--- src/rtl/adc_cap_pkg.sv ---
// adc_cap_pkg: shared types and constants for the ADC capture engine.
//   state_t   : capture FSM states (IDLE / CAPTURE / DRAIN)
//   DEF_*     : default parameter values
//   frame_w() : width of one captured frame (all channels side by side)
package adc_cap_pkg;

  typedef enum logic [1:0] {
    IDLE    = 2'd0,
    CAPTURE = 2'd1,
    DRAIN   = 2'd2
  } state_t;

  localparam int DEF_CH_NUM = 2;
  localparam int DEF_DATA_W = 18;
  localparam int DEF_DEPTH  = 64;
  localparam int DEF_CNT_W  = 16;
  localparam int DEF_DIV_W  = 8;

  function automatic int frame_w(input int ch_num, input int data_w);
    return ch_num * data_w;
  endfunction

endpackage

--- src/rtl/adc_cap_engine_if.sv ---
// adc_cap_engine_if: serialised sample stream toward the packet controller.
//   out_data  : sample value
//   out_ch    : channel index of out_data
//   out_valid : stream valid (driven by master)
//   out_ready : stream ready (driven by slave)
// Modports: master (capture engine side), slave (consumer side).
interface adc_cap_engine_if
  import adc_cap_pkg::*;
#(
  parameter int CH_NUM = DEF_CH_NUM,
  parameter int DATA_W = DEF_DATA_W
);
  localparam int CH_W = $clog2(CH_NUM);

  logic [DATA_W-1:0] out_data;
  logic [CH_W-1:0]   out_ch;
  logic              out_valid;
  logic              out_ready;

  modport master (output out_data, output out_ch, output out_valid, input out_ready);
  modport slave  (input out_data, input out_ch, input out_valid, output out_ready);
endinterface

--- src/rtl/adc_cap_fifo.sv ---
// adc_cap_fifo: synchronous show-ahead FIFO of whole capture frames.
//   clk, rst : clock, asynchronous active-high reset (flushes pointers)
//   push/din : write request and frame; ignored when full unless popping
//   pop/dout : read request; dout always presents the head frame
//   full, empty, count : occupancy status
module adc_cap_fifo #(
  parameter int DEPTH = 64,
  parameter int WIDTH = 36
) (
  input  logic                       clk,
  input  logic                       rst,
  input  logic                       push,
  input  logic [WIDTH-1:0]           din,
  input  logic                       pop,
  output logic [WIDTH-1:0]           dout,
  output logic                       full,
  output logic                       empty,
  output logic [$clog2(DEPTH):0]     count
);
  localparam int AW = $clog2(DEPTH);

  logic [WIDTH-1:0] mem [DEPTH];
  logic [AW:0]      wr_ptr_reg;
  logic [AW:0]      rd_ptr_reg;
  logic             do_push;
  logic             do_pop;

  // Extra pointer bit distinguishes full from empty.
  assign count = wr_ptr_reg - rd_ptr_reg;
  assign empty = (wr_ptr_reg == rd_ptr_reg);
  assign full  = (count == (AW+1)'(DEPTH));

  assign do_pop  = pop && !empty;
  // A push into a full FIFO succeeds when the head is popped in the same cycle;
  // the write slot equals the slot being vacated, and the read is combinational.
  assign do_push = push && (!full || do_pop);

  assign dout = mem[rd_ptr_reg[AW-1:0]];

  always_ff @(posedge clk) begin
    if (do_push) mem[wr_ptr_reg[AW-1:0]] <= din;
  end

  always_ff @(posedge clk or posedge rst) begin
    if (rst) begin
      wr_ptr_reg <= '0;
      rd_ptr_reg <= '0;
    end else begin
      if (do_push) wr_ptr_reg <= wr_ptr_reg + 1'b1;
      if (do_pop)  rd_ptr_reg <= rd_ptr_reg + 1'b1;
    end
  end
endmodule

--- src/rtl/adc_cap_engine.sv ---
// adc_cap_engine: multi-channel ADC capture engine.
// Samples CH_NUM channels every max(cfg_clk_div,1) cycles, buffers frames in
// adc_cap_fifo and serialises the enabled channels onto the strm interface.
// Ports:
//   clk, rst          : clock, asynchronous active-high reset
//   cfg_start/abort   : one-cycle control pulses
//   cfg_len           : frames to capture (0 = until abort)
//   cfg_clk_div       : sample period in cycles (0 treated as 1)
//   cfg_ch_mask       : enabled channels
//   cfg_self_test     : ramp pattern instead of ADC data
//   adc_data/valid    : ADC input, channel c at [c*DATA_W +: DATA_W]
//   strm (master)     : out_data / out_ch / out_valid / out_ready stream
//   busy, done        : FSM not idle / end-of-capture pulse
//   overflow          : sticky dropped-frame flag
//   frame_cnt         : frames pushed since last start
// Optional feature macro: ADC_CAP_SELF_TEST_EN builds the ramp generator.
module adc_cap_engine
  import adc_cap_pkg::*;
#(
  parameter int CH_NUM = DEF_CH_NUM,
  parameter int DATA_W = DEF_DATA_W,
  parameter int DEPTH  = DEF_DEPTH,
  parameter int CNT_W  = DEF_CNT_W,
  parameter int DIV_W  = DEF_DIV_W
) (
  input  logic                     clk,
  input  logic                     rst,
  input  logic                     cfg_start,
  input  logic                     cfg_abort,
  input  logic [CNT_W-1:0]         cfg_len,
  input  logic [DIV_W-1:0]         cfg_clk_div,
  input  logic [CH_NUM-1:0]        cfg_ch_mask,
  input  logic                     cfg_self_test,
  input  logic [CH_NUM*DATA_W-1:0] adc_data,
  input  logic                     adc_valid,
  adc_cap_engine_if.master         strm,
  output logic                     busy,
  output logic                     done,
  output logic                     overflow,
  output logic [CNT_W-1:0]         frame_cnt
);
  localparam int FW   = frame_w(CH_NUM, DATA_W);
  localparam int CH_W = $clog2(CH_NUM);
  localparam int QW   = $clog2(DEPTH) + 1;

  state_t            state_reg;
  logic [CNT_W-1:0]  len_reg;
  logic [DIV_W-1:0]  div_reg;
  logic [DIV_W-1:0]  div_cnt_reg;
  logic [CH_NUM-1:0] mask_reg;
  logic [CNT_W-1:0]  frame_cnt_reg;
  logic              overflow_reg;
  logic              done_reg;
  logic              out_valid_reg;
  logic [CH_W-1:0]   ch_reg;

  logic              strobe;
  logic              frame_ok;
  logic [FW-1:0]     frame_data;
  logic              want_push;
  logic              fifo_push;
  logic              fifo_pop;
  logic              drop;
  logic              accept;
  logic [CNT_W-1:0]  cnt_next;
  logic [FW-1:0]     fifo_dout;
  logic              fifo_full;
  logic              fifo_empty;
  logic [QW-1:0]     fifo_count;
  logic [CH_W-1:0]   first_ch;
  logic [CH_W-1:0]   next_ch;
  logic              has_next;
  logic [DATA_W-1:0] head_ch [CH_NUM];

`ifdef ADC_CAP_SELF_TEST_EN
  logic              st_reg;
  logic [DATA_W-1:0] ramp_reg;
  logic [FW-1:0]     ramp_frame;

  for (genvar gi = 0; gi < CH_NUM; gi++) begin : g_ramp
    assign ramp_frame[gi*DATA_W +: DATA_W] = ramp_reg + DATA_W'(gi);
  end

  // Self-test frames are always considered valid.
  assign frame_ok   = st_reg | adc_valid;
  assign frame_data = st_reg ? ramp_frame : adc_data;
`else
  logic unused_self_test;
  assign unused_self_test = cfg_self_test;
  assign frame_ok   = adc_valid;
  assign frame_data = adc_data;
`endif

  assign strobe    = (state_reg == CAPTURE) && (div_cnt_reg == '0);
  assign want_push = strobe && frame_ok && (|mask_reg);
  assign accept    = out_valid_reg && strm.out_ready;
  assign fifo_pop  = accept && !has_next;
  assign fifo_push = want_push && (!fifo_full || fifo_pop);
  assign drop      = want_push && fifo_full && !fifo_pop;
  assign cnt_next  = frame_cnt_reg + CNT_W'(fifo_push);

  // Lowest enabled channel, and the next enabled channel above ch_reg.
  always_comb begin
    first_ch = '0;
    next_ch  = '0;
    has_next = 1'b0;
    for (int c = CH_NUM - 1; c >= 0; c--) begin
      if (mask_reg[c]) first_ch = CH_W'(c);
      if (mask_reg[c] && (CH_W'(c) > ch_reg)) begin
        next_ch  = CH_W'(c);
        has_next = 1'b1;
      end
    end
  end

  adc_cap_fifo #(.DEPTH(DEPTH), .WIDTH(FW)) u_fifo (
    .clk   (clk),
    .rst   (rst),
    .push  (fifo_push),
    .din   (frame_data),
    .pop   (fifo_pop),
    .dout  (fifo_dout),
    .full  (fifo_full),
    .empty (fifo_empty),
    .count (fifo_count)
  );

  for (genvar gi = 0; gi < CH_NUM; gi++) begin : g_head
    assign head_ch[gi] = fifo_dout[gi*DATA_W +: DATA_W];
  end

  // Data follows the held FIFO head, so it is stable while stalled.
  assign strm.out_valid = out_valid_reg;
  assign strm.out_data  = out_valid_reg ? head_ch[ch_reg] : '0;
  assign strm.out_ch    = out_valid_reg ? ch_reg : '0;

  assign busy      = (state_reg != IDLE);
  assign done      = done_reg;
  assign overflow  = overflow_reg;
  assign frame_cnt = frame_cnt_reg;

  always_ff @(posedge clk or posedge rst) begin
    if (rst) begin
      state_reg     <= IDLE;
      len_reg       <= '0;
      div_reg       <= '0;
      div_cnt_reg   <= '0;
      mask_reg      <= '0;
      frame_cnt_reg <= '0;
      overflow_reg  <= 1'b0;
      done_reg      <= 1'b0;
      out_valid_reg <= 1'b0;
      ch_reg        <= '0;
`ifdef ADC_CAP_SELF_TEST_EN
      st_reg        <= 1'b0;
      ramp_reg      <= '0;
`endif
    end else begin
      done_reg <= 1'b0;

      case (state_reg)
        IDLE: begin
          if (cfg_start) begin
            len_reg       <= cfg_len;
            div_reg       <= (cfg_clk_div == '0) ? DIV_W'(1) : cfg_clk_div;
            mask_reg      <= cfg_ch_mask;
            frame_cnt_reg <= '0;
            overflow_reg  <= 1'b0;
            div_cnt_reg   <= '0;
`ifdef ADC_CAP_SELF_TEST_EN
            st_reg        <= cfg_self_test;
            ramp_reg      <= '0;
`endif
            state_reg     <= (|cfg_ch_mask) ? CAPTURE : DRAIN;
          end
        end
        CAPTURE: begin
          div_cnt_reg <= (div_cnt_reg == div_reg - 1'b1) ? '0 : div_cnt_reg + 1'b1;
          if (fifo_push) begin
            frame_cnt_reg <= cnt_next;
`ifdef ADC_CAP_SELF_TEST_EN
            ramp_reg      <= ramp_reg + 1'b1;
`endif
          end
          if (drop) overflow_reg <= 1'b1;
          // A push landing together with abort still completes above.
          if (cfg_abort || ((len_reg != '0) && (cnt_next == len_reg)))
            state_reg <= DRAIN;
        end
        DRAIN: begin
          if (fifo_empty && !out_valid_reg) begin
            state_reg <= IDLE;
            done_reg  <= 1'b1;
          end
        end
        default: state_reg <= IDLE;
      endcase

      // Serialiser: load the head frame, step through enabled channels,
      // pop after the last one and continue straight into the next frame.
      if (!out_valid_reg) begin
        if (!fifo_empty) begin
          out_valid_reg <= 1'b1;
          ch_reg        <= first_ch;
        end
      end else if (accept) begin
        if (has_next) begin
          ch_reg <= next_ch;
        end else begin
          ch_reg        <= first_ch;
          out_valid_reg <= (fifo_count > QW'(1)) || fifo_push;
        end
      end
    end
  end
endmodule

--- src/flat_wrapper.sv ---
// flat-port wrapper written by rule: the top's interface ports become plain ports
module adc_cap_engine_flat import adc_cap_pkg::*;
#(
  parameter int CH_NUM = DEF_CH_NUM,
  parameter int DATA_W = DEF_DATA_W,
  parameter int DEPTH  = DEF_DEPTH,
  parameter int CNT_W  = DEF_CNT_W,
  parameter int DIV_W  = DEF_DIV_W
)
  (clk, rst, cfg_start, cfg_abort, cfg_len, cfg_clk_div, cfg_ch_mask, cfg_self_test, adc_data, adc_valid, busy, done, overflow, frame_cnt, strm_out_data, strm_out_ch, strm_out_valid, strm_out_ready);
  adc_cap_engine_if #(.CH_NUM(CH_NUM), .DATA_W(DATA_W)) strm_i ();
  input  logic clk;
  input  logic rst;
  input  logic cfg_start;
  input  logic cfg_abort;
  input  logic [CNT_W-1:0] cfg_len;
  input  logic [DIV_W-1:0] cfg_clk_div;
  input  logic [CH_NUM-1:0] cfg_ch_mask;
  input  logic cfg_self_test;
  input  logic [CH_NUM*DATA_W-1:0] adc_data;
  input  logic adc_valid;
  output logic busy;
  output logic done;
  output logic overflow;
  output logic [CNT_W-1:0] frame_cnt;
  output wire logic [$bits(strm_i.out_data)-1:0] strm_out_data;
  output wire logic [$bits(strm_i.out_ch)-1:0] strm_out_ch;
  output wire logic [$bits(strm_i.out_valid)-1:0] strm_out_valid;
  input wire logic [$bits(strm_i.out_ready)-1:0] strm_out_ready;
  assign strm_out_data = strm_i.out_data;
  assign strm_out_ch = strm_i.out_ch;
  assign strm_out_valid = strm_i.out_valid;
  assign strm_i.out_ready = strm_out_ready;
  adc_cap_engine #(.CH_NUM(CH_NUM), .DATA_W(DATA_W), .DEPTH(DEPTH), .CNT_W(CNT_W), .DIV_W(DIV_W)) u_core (.clk(clk), .rst(rst), .cfg_start(cfg_start), .cfg_abort(cfg_abort), .cfg_len(cfg_len), .cfg_clk_div(cfg_clk_div), .cfg_ch_mask(cfg_ch_mask), .cfg_self_test(cfg_self_test), .adc_data(adc_data), .adc_valid(adc_valid), .strm(strm_i), .busy(busy), .done(done), .overflow(overflow), .frame_cnt(frame_cnt));
endmodule
--- config.mk ---
export PLATFORM = ihp-sg13g2
export DESIGN_NAME = adc_cap_engine_flat
export DESIGN_NICKNAME = d
export VERILOG_FILES = /design/src/rtl/adc_cap_pkg.sv /design/src/rtl/adc_cap_engine_if.sv /design/src/rtl/adc_cap_fifo.sv /design/src/rtl/adc_cap_engine.sv /design/src/flat_wrapper.sv
export SDC_FILE = /design/constraint.sdc
export NUM_CORES = 2
export LEC_CHECK = 0
export ABC_AREA = 1
export BUFFER_PORTS_ARGS = -buffer_cell sg13g2_buf_4
export CORE_MARGIN = 20
export CORE_UTILIZATION = 45
export DETAILED_ROUTE_END_ITERATION = 7
export SYNTH_ARGS = -nofsm -noshare
export SYNTH_HDL_FRONTEND = slang
export SYNTH_SLANG_ARGS = --single-unit
--- constraint.sdc ---
create_clock -name clk -period 3 [get_ports clk]
set_clock_uncertainty 0.05 [all_clocks]
set_input_delay 0.15 -clock clk [delete_from_list [all_inputs] [get_ports clk]]
set_output_delay 0.15 -clock clk [all_outputs]
set_load 0.02 [all_outputs]
* Yosys cells after proc, flatten, opt, wreduce, memory -nomap -nowiden
Memory sizes are Yosys's and may differ from the RTL's.
Cells that the tools add are included.
** Cells by class
- Reductions and logical operators :: 36
- $add $sub $neg :: 6
- Bitwise logic cells :: 1
- Magnitude comparators :: 3
- Equal/unequal tests :: 13
- Multiplexer cells :: 35
** Operators with widths (number)
- 18-bit two-way mux :: 4
- 16-bit two-way mux :: 2
- 16-bit case mux with 2 select lines :: 1
- 8-bit two-way mux :: 3
- 1-bit two-way mux :: 18
- 16-bit by 1-bit adder with 16-bit output :: 1
- 16-bit equality test :: 1
- 8-bit zero test :: 2
- 8-bit case mux with 2 select lines :: 1
- 16-bit nonzero test :: 1
- 7-bit by 1-bit adder with 7-bit output (second input constant) :: 2
- 1-bit logical AND :: 13
- 3-bit AND reduction :: 3
- 8-bit by 1-bit adder with 8-bit output (second input constant) :: 1
- 8-bit equality test :: 1
- 2-bit two-way mux :: 4
- 2-bit by 1-bit != test with 1-bit output (second input constant) :: 4
- 8-bit by 1-bit subtractor with 8-bit output (second input constant) :: 1
- 7-bit equality test :: 1
- 7-bit equality test (second input constant) :: 1
- 7-bit by 1-bit > comparator with 1-bit output (second input constant) :: 1
- 7-bit subtractor :: 1
- 2-bit != test (second input constant) :: 3
- 2-bit case mux with 3 select lines :: 1
- other kinds (12) :: 23
** Storage, ports and cells
- Output and inout bits :: 39
- Logic and storage cells :: 107
- Input bits :: 69
- Memories kept :: 1
- RAM bits :: 2304
- Bits in registers :: 70
** Memory list
- u_core.u_fifo.mem :: depth 64, bits a word 36, rd ports 1, clocked after Yosys merged registers in 0, write ports 1, RTL line adc_cap_fifo.sv:22 : logic [WIDTH-1:0] mem [DEPTH];

* Longest topological paths before layout
- Depth after elaboration :: 13
- Mapped depth :: 38
- Depth with buffers taken out :: 34

* Cells and area by module
A second synthesis with hierarchy kept.
** Second synthesis, totals
- Cell total of the unflattened synthesis :: 15052
- Area, all modules :: 231918.0 µm²
** Modules (own cells, without submodules)
- adc_cap_fifo :: cells an instance 14587, instances 1, area each 225618.4 µm², sequential area each 113556.0 µm²
- adc_cap_engine :: cells an instance 465, instances 1, area each 6299.6 µm², sequential area each 2743.4 µm²

* Least setup slack after synthesis
OpenSTA, ideal clock, no wires.
- Kind :: reg2reg
- Start :: reg u_core.u_fifo.rd_ptr_reg[1]
- End :: reg u_core.state_reg[1]
- Arrival time :: 2259 ps
- Slack :: 574 ps
- Setup time :: 117 ps
- Required time :: 2833 ps
- Period minus slack after synthesis :: 2426 ps
- Stages on the path, launching flop included :: 31
- Buffers on the path :: 6
- Cell sequence :: dfrbpq_1 -> buf_8 -> inv_4 -> buf_8 -> nand2_2 -> nand2_2 -> nand2_2 -> nand2_2 -> nand2_2 -> nand2_2 -> nand2_2 -> nand2_1 -> nand2_2 -> nand2_2 -> nand2_2 -> buf_8 -> nand4_1 -> buf_4 -> nor3_2 -> nand4_1 -> buf_4 -> nor3_2 -> nand4_1 -> buf_2 -> nor3_2 -> xnor2_1 -> xor2_1 -> nand3_1 -> nand2_2 -> nand3_1 -> nand2_1
** On the way
- Longest elaborated chain between the ends :: 11
- Elaborated cells on any way between the ends :: 14
- Classes of those cells :: 2 x add/sub; 5 x eq/ne; 7 x reduce/logical
** Ends and longest elaborated chain
- start, declared :: RTL line adc_cap_fifo.sv:24 : logic [AW:0] rd_ptr_reg;
- start signal, assigned :: RTL line adc_cap_fifo.sv:50 : if (do_pop) rd_ptr_reg <= rd_ptr_reg + 1'b1;
- 7-bit subtractor :: RTL line adc_cap_fifo.sv:29 : assign count = wr_ptr_reg - rd_ptr_reg;
- 7-bit equality test :: RTL line adc_cap_fifo.sv:31 : assign full = (count == (AW+1)'(DEPTH));
- 1-bit zero test :: RTL line adc_cap_engine.sv:98 : assign fifo_push = want_push && (!fifo_full || fifo_pop);
- 1-bit logical OR :: RTL line adc_cap_engine.sv:98
- 1-bit logical AND :: RTL line adc_cap_engine.sv:98
- 16-bit by 1-bit adder with 16-bit output :: RTL line adc_cap_engine.sv:100 : assign cnt_next = frame_cnt_reg + CNT_W'(fifo_push);
- 16-bit equality test :: RTL line adc_cap_engine.sv:187 : if (cfg_abort || ((len_reg != '0) && (cnt_next == len_reg)))
- 1-bit logical AND :: RTL line adc_cap_engine.sv:187
- 1-bit logical OR :: RTL line adc_cap_engine.sv:187
- 2-bit != test (no source line)
- 3-bit AND reduction (no source line) (*)
- end signal, assigned :: RTL line adc_cap_engine.sv:174 : state_reg <= (|cfg_ch_mask) ? CAPTURE : DRAIN;
- end, declared :: RTL line adc_cap_engine.sv:46 : state_t state_reg;
Every way passes the cells marked *; elsewhere a longest branch is shown, timed or not.
A chain may end at the register's enable or synchronous reset.

* Worst setup path in the final report
Same ends and word-level chain as after synthesis.

==> summary.json <==
{
  "fp.coreArea_um2": 446000,
  "report.final.hold_viol_count": 0,
  "pwr_density_cell_nw_per_um2": 402,
  "rr_worst_depth": 27,
  "cts_tree": "done",
  "holdWs_ns": 0.161,
  "ioPinCount": 108,
  "synthesis.area_um2": 202000,
  "overflow": 0,
  "hp-start": "adc_data[10]",
  "finalCriticalPeriod_ns": 2.90,
  "root_buffer": "sg13g2_buf_16",
  "number_of_cells_produced_by_synthesis": 12600,
  "criticalPathCategory": "reg2reg",
  "max_cap_violations": 0,
  "endpoint_kind": "flip-flop",
  "numClockSinks": 2374,
  "cts_buffer_depth": 4,
  "quantity_of_i_o_buffers_inserted_on_ports": 106,
  "synthesis.area_per_instance_um2": 16.1,
  "drv_fanout": 1,
  "synth_xor_xnor_area_share_pct": 0.280,
  "synthesized_area_fraction_occupied_by_ao_oa_aoi_and_oai_cells_pct": 13.9,
  "detail_route.first_pass.iterations": 5,
  "critical_path.reg2reg.startpoint": "u_core.u_fifo.rd_ptr_reg[1]",
  "numCtsBuffers": 378,
  "share_seq_of_total_power_pct": 45.5,
  "layout_common_cells": "sg13g2_nand2_1, sg13g2_o21ai_1, sg13g2_dfrbpq_1, sg13g2_tiehi, sg13g2_nand3_1",
  "slowest_stage": "sg13g2_nand4_1",
  "cell_area_placed_um2": 232000,
  "floorplan.tapcells": 0,
  "cell_internal_pwr_uw": 74900,
  "switchingPower_uw": 27300,
  "postSynthRegisterBits": 2374,
  "most_common_library_cell_in_the_layout_ignoring_fill_and_taps": "sg13g2_nand2_1",
  "fmaxAchievable_ghz": 0.344,
  "worst_skew_pair.late_latency_ns": 0.47,
  "routed_wire_length_per_instance_um": 31.6,
  "drt_first_iter_violations": 5881,
  "synth_comb_area_leader": "simple AND/OR/NAND/NOR gates",
  "grt_antenna_before_repair": 8,
  "cpMostUsedCell": "sg13g2_nand2_2",
  "synth_simple_gate_area_share_pct": 23.0,
  "start_kind": "flip-flop",
  "synth_warnings": 1,
  "largest_reg_flops": 2304,
  "detailedPlace.worstSlack_ns": 0.0424,
  "rsz_0062_raised_after_global_routing": "yes",
  "final_max_slew_viol_count": 0,
  "timing.critical_path.slowest_cell_delay_ns": 0.24,
  "initial_utilization_pct": 45.4,
  "worst_pin_slew_ns": 0.796,
  "floorplan.rows": 176,
  "reported_leakage_power_uw": 13.5,
  "synth_area_leader_cell": "sg13g2_dfrbpq_1",
  "drive_gt1_share_pct": 9.69,
  "power.share.switching_pct": 26.7,
  "place.detailed.hpwl_um": 394000,
  "clkTransAtPathRegs_ns": 0.03,
  "grt_pass1_wl_um": 745000,
  "final_critical_path_setup_slack_ns": 0.0971,
  "grt_usage_pct": 12.7,
  "die_w_um": 710,
  "worst_ep_arrival_time_ns": 3.20,
  "yosys.area.top_type_share_pct": 57.5,
  "biggest_fanout_along_the_worst_timing_path": 6,
  "post-route-cell-area_um2": 254000,
  "die_h_um": 710,
  "netlist_top_cells_area": "sg13g2_dfrbpq_1, sg13g2_o21ai_1, sg13g2_nand2_1",
  "muxShareOfSynthArea_pct": 0.197,
  "comb_power_share_pct": 25.6,
  "setup_viol": 0,
  "insertedDiodeCount": 0,
  "p_clk_share_pct": 28.9,
  "gp_congestion": 0.488,
  "totalWireLength_um": 518000,
  "yosysSeqAreaShare_pct": 57.5,
  "worstReg2RegEnd": "u_core.state_reg[1]",
  "grt_pass1_vias": 96300,
  "dr_total_vias": 97000,
  "clock_tree.htree_level_count": 6,
  "run_status": "finished, violations left",
  "r2r_slack_ns": 0.1,
  "violations_in_the_final_reports": "fanout limit",
  "min_path_type": "in2reg",
  "timing.slew.headroom_pct": 68.3,
  "via_per_inst": 5.93,
  "design.die.area_um2": 505000,
  "synth_cell_type_count": 35,
  "area_growth_pct": 25.8,
  "whs_path_depth": 4,
  "final_nets": 16400,
  "peakVddDrop_mv": 25.5,
  "cp_data_required_time_ns": 3.30,
  "drc": 0,
  "largest_net_degree_at_the_start_of_global_routing": 17,
  "final_antenna_net_count": 0,
  "hold_path_end": "u_core.u_fifo.mem[44][10]",
  "post-route-period-util_pct": 96.8
}
## cell families after synthesis
logic type | count (synthesis)
AND/OR/NAND/NOR | 5687
AO/OA/AOI/OAI | 3039
flip-flops | 2374
buffers and inverters | 1406
XOR/XNOR | 39
multiplexers | 22
other | 1
## cell type report
class,count,area [um2]
inverters,117,699
multi-input cells,8787,75800
repair buffers,2386,26600
clock inverters,1,7.26
clock buffers,401,18200
flip-flops and latches,2374,116000
tie cells,2304,16700
fillers,23900,191000
## synth_stat cells
cell	n
sg13g2_a21o_1	27
sg13g2_a21oi_1	410
sg13g2_a221oi_1	25
sg13g2_a22oi_1	205
sg13g2_and2_1	2
sg13g2_and3_1	2
sg13g2_buf_1	1268
sg13g2_buf_2	3
sg13g2_buf_4	9
sg13g2_buf_8	9
sg13g2_dfrbpq_1	2374
sg13g2_inv_1	106
sg13g2_inv_2	7
sg13g2_inv_4	3
sg13g2_inv_8	1
sg13g2_mux2_1	22
sg13g2_nand2_1	2826
sg13g2_nand2_2	16
sg13g2_nand2b_1	1115
sg13g2_nand2b_2	1
sg13g2_nand3_1	1559
sg13g2_nand3b_1	5
sg13g2_nand4_1	23
sg13g2_nor2_1	70
sg13g2_nor2_2	6
sg13g2_nor2b_1	10
sg13g2_nor3_1	31
sg13g2_nor3_2	3
sg13g2_nor4_1	14
sg13g2_nor4_2	1
sg13g2_o21ai_1	2372
sg13g2_or2_1	3
sg13g2_tiehi	1
sg13g2_xnor2_1	32
sg13g2_xor2_1	7
## worst max-delay path by stage
stage / start / end / slack, ns / cells past startpoint
after global placement: u_core.u_fifo.rd_ptr_reg[1] / u_core.state_reg[1] / -0.002 / 25
final: u_core.u_fifo.rd_ptr_reg[1] / u_core.state_reg[1] / 0.1 / 27
after global routing: u_core.u_fifo.rd_ptr_reg[0] / strm_out_data[5] / -0.26 / 18
after CTS: u_core.u_fifo.rd_ptr_reg[0] / strm_out_data[5] / -0.05 / 19
after detailed placement: u_core.u_fifo.rd_ptr_reg[1] / u_core.state_reg[1] / 0.04 / 23
after floorplan: u_core.u_fifo.rd_ptr_reg[1] / u_core.state_reg[1] / 0.57 / 30
## critical path: cells and delay by family (launching register included)
kind | cells | cell delay (ns)
simple gates | 20 | 1.73
buf+inv | 5 | 0.52
xor+xnor | 2 | 0.27
flops | 1 | 0.20
## what timing repair did
| item | CTS | global route |
|---|---|---|
| pin swaps | 31 | 70 |
| setup buffers | 13 | 36 |
| hold buffers | 67 | 8 |
| hold endpoints to repair | 94 | 9 |
| gates resized for setup | 292 | 238 |
| endpoints found under the setup margin | 18 | 37 |
| cloned | 0 | 0 |
## stage by stage
step / TNS, ns / utilization (%) / power (uW) / std cells
after floorplan: 0 / - / 59300 / 14900
after global placement: -0.00230 / 52.1 / 70400 / 15800
after detailed placement: 0 / 52.1 / 70500 / 15800
after CTS: -0.196 / 56.7 / 101000 / 16300
after global routing: -2.38 / 57.0 / 106000 / 16400
final: 0 / 57.0 / 102000 / 16400
## routing by layer
metal | GRT usage (%) | vias to the layer above | wire (um)
Metal1 | - | 49400 | -
Metal2 | 28.7 | 44900 | 249000
Metal3 | 22.1 | 2611 | 244000
Metal4 | 0.428 | 67 | 22800
Metal5 | 0.107 | - | 1590
## power by group through the flow
stage	clock, uW	sequential, uW	combinational [uW]
floorplan	0	46500	12800
global placement	0	46800	23600
detailed placement	0	46800	23700
CTS	29500	46500	24800
global route	30700	46600	28400
finish	29500	46500	26200
Power figures use the tool's default switching activity.
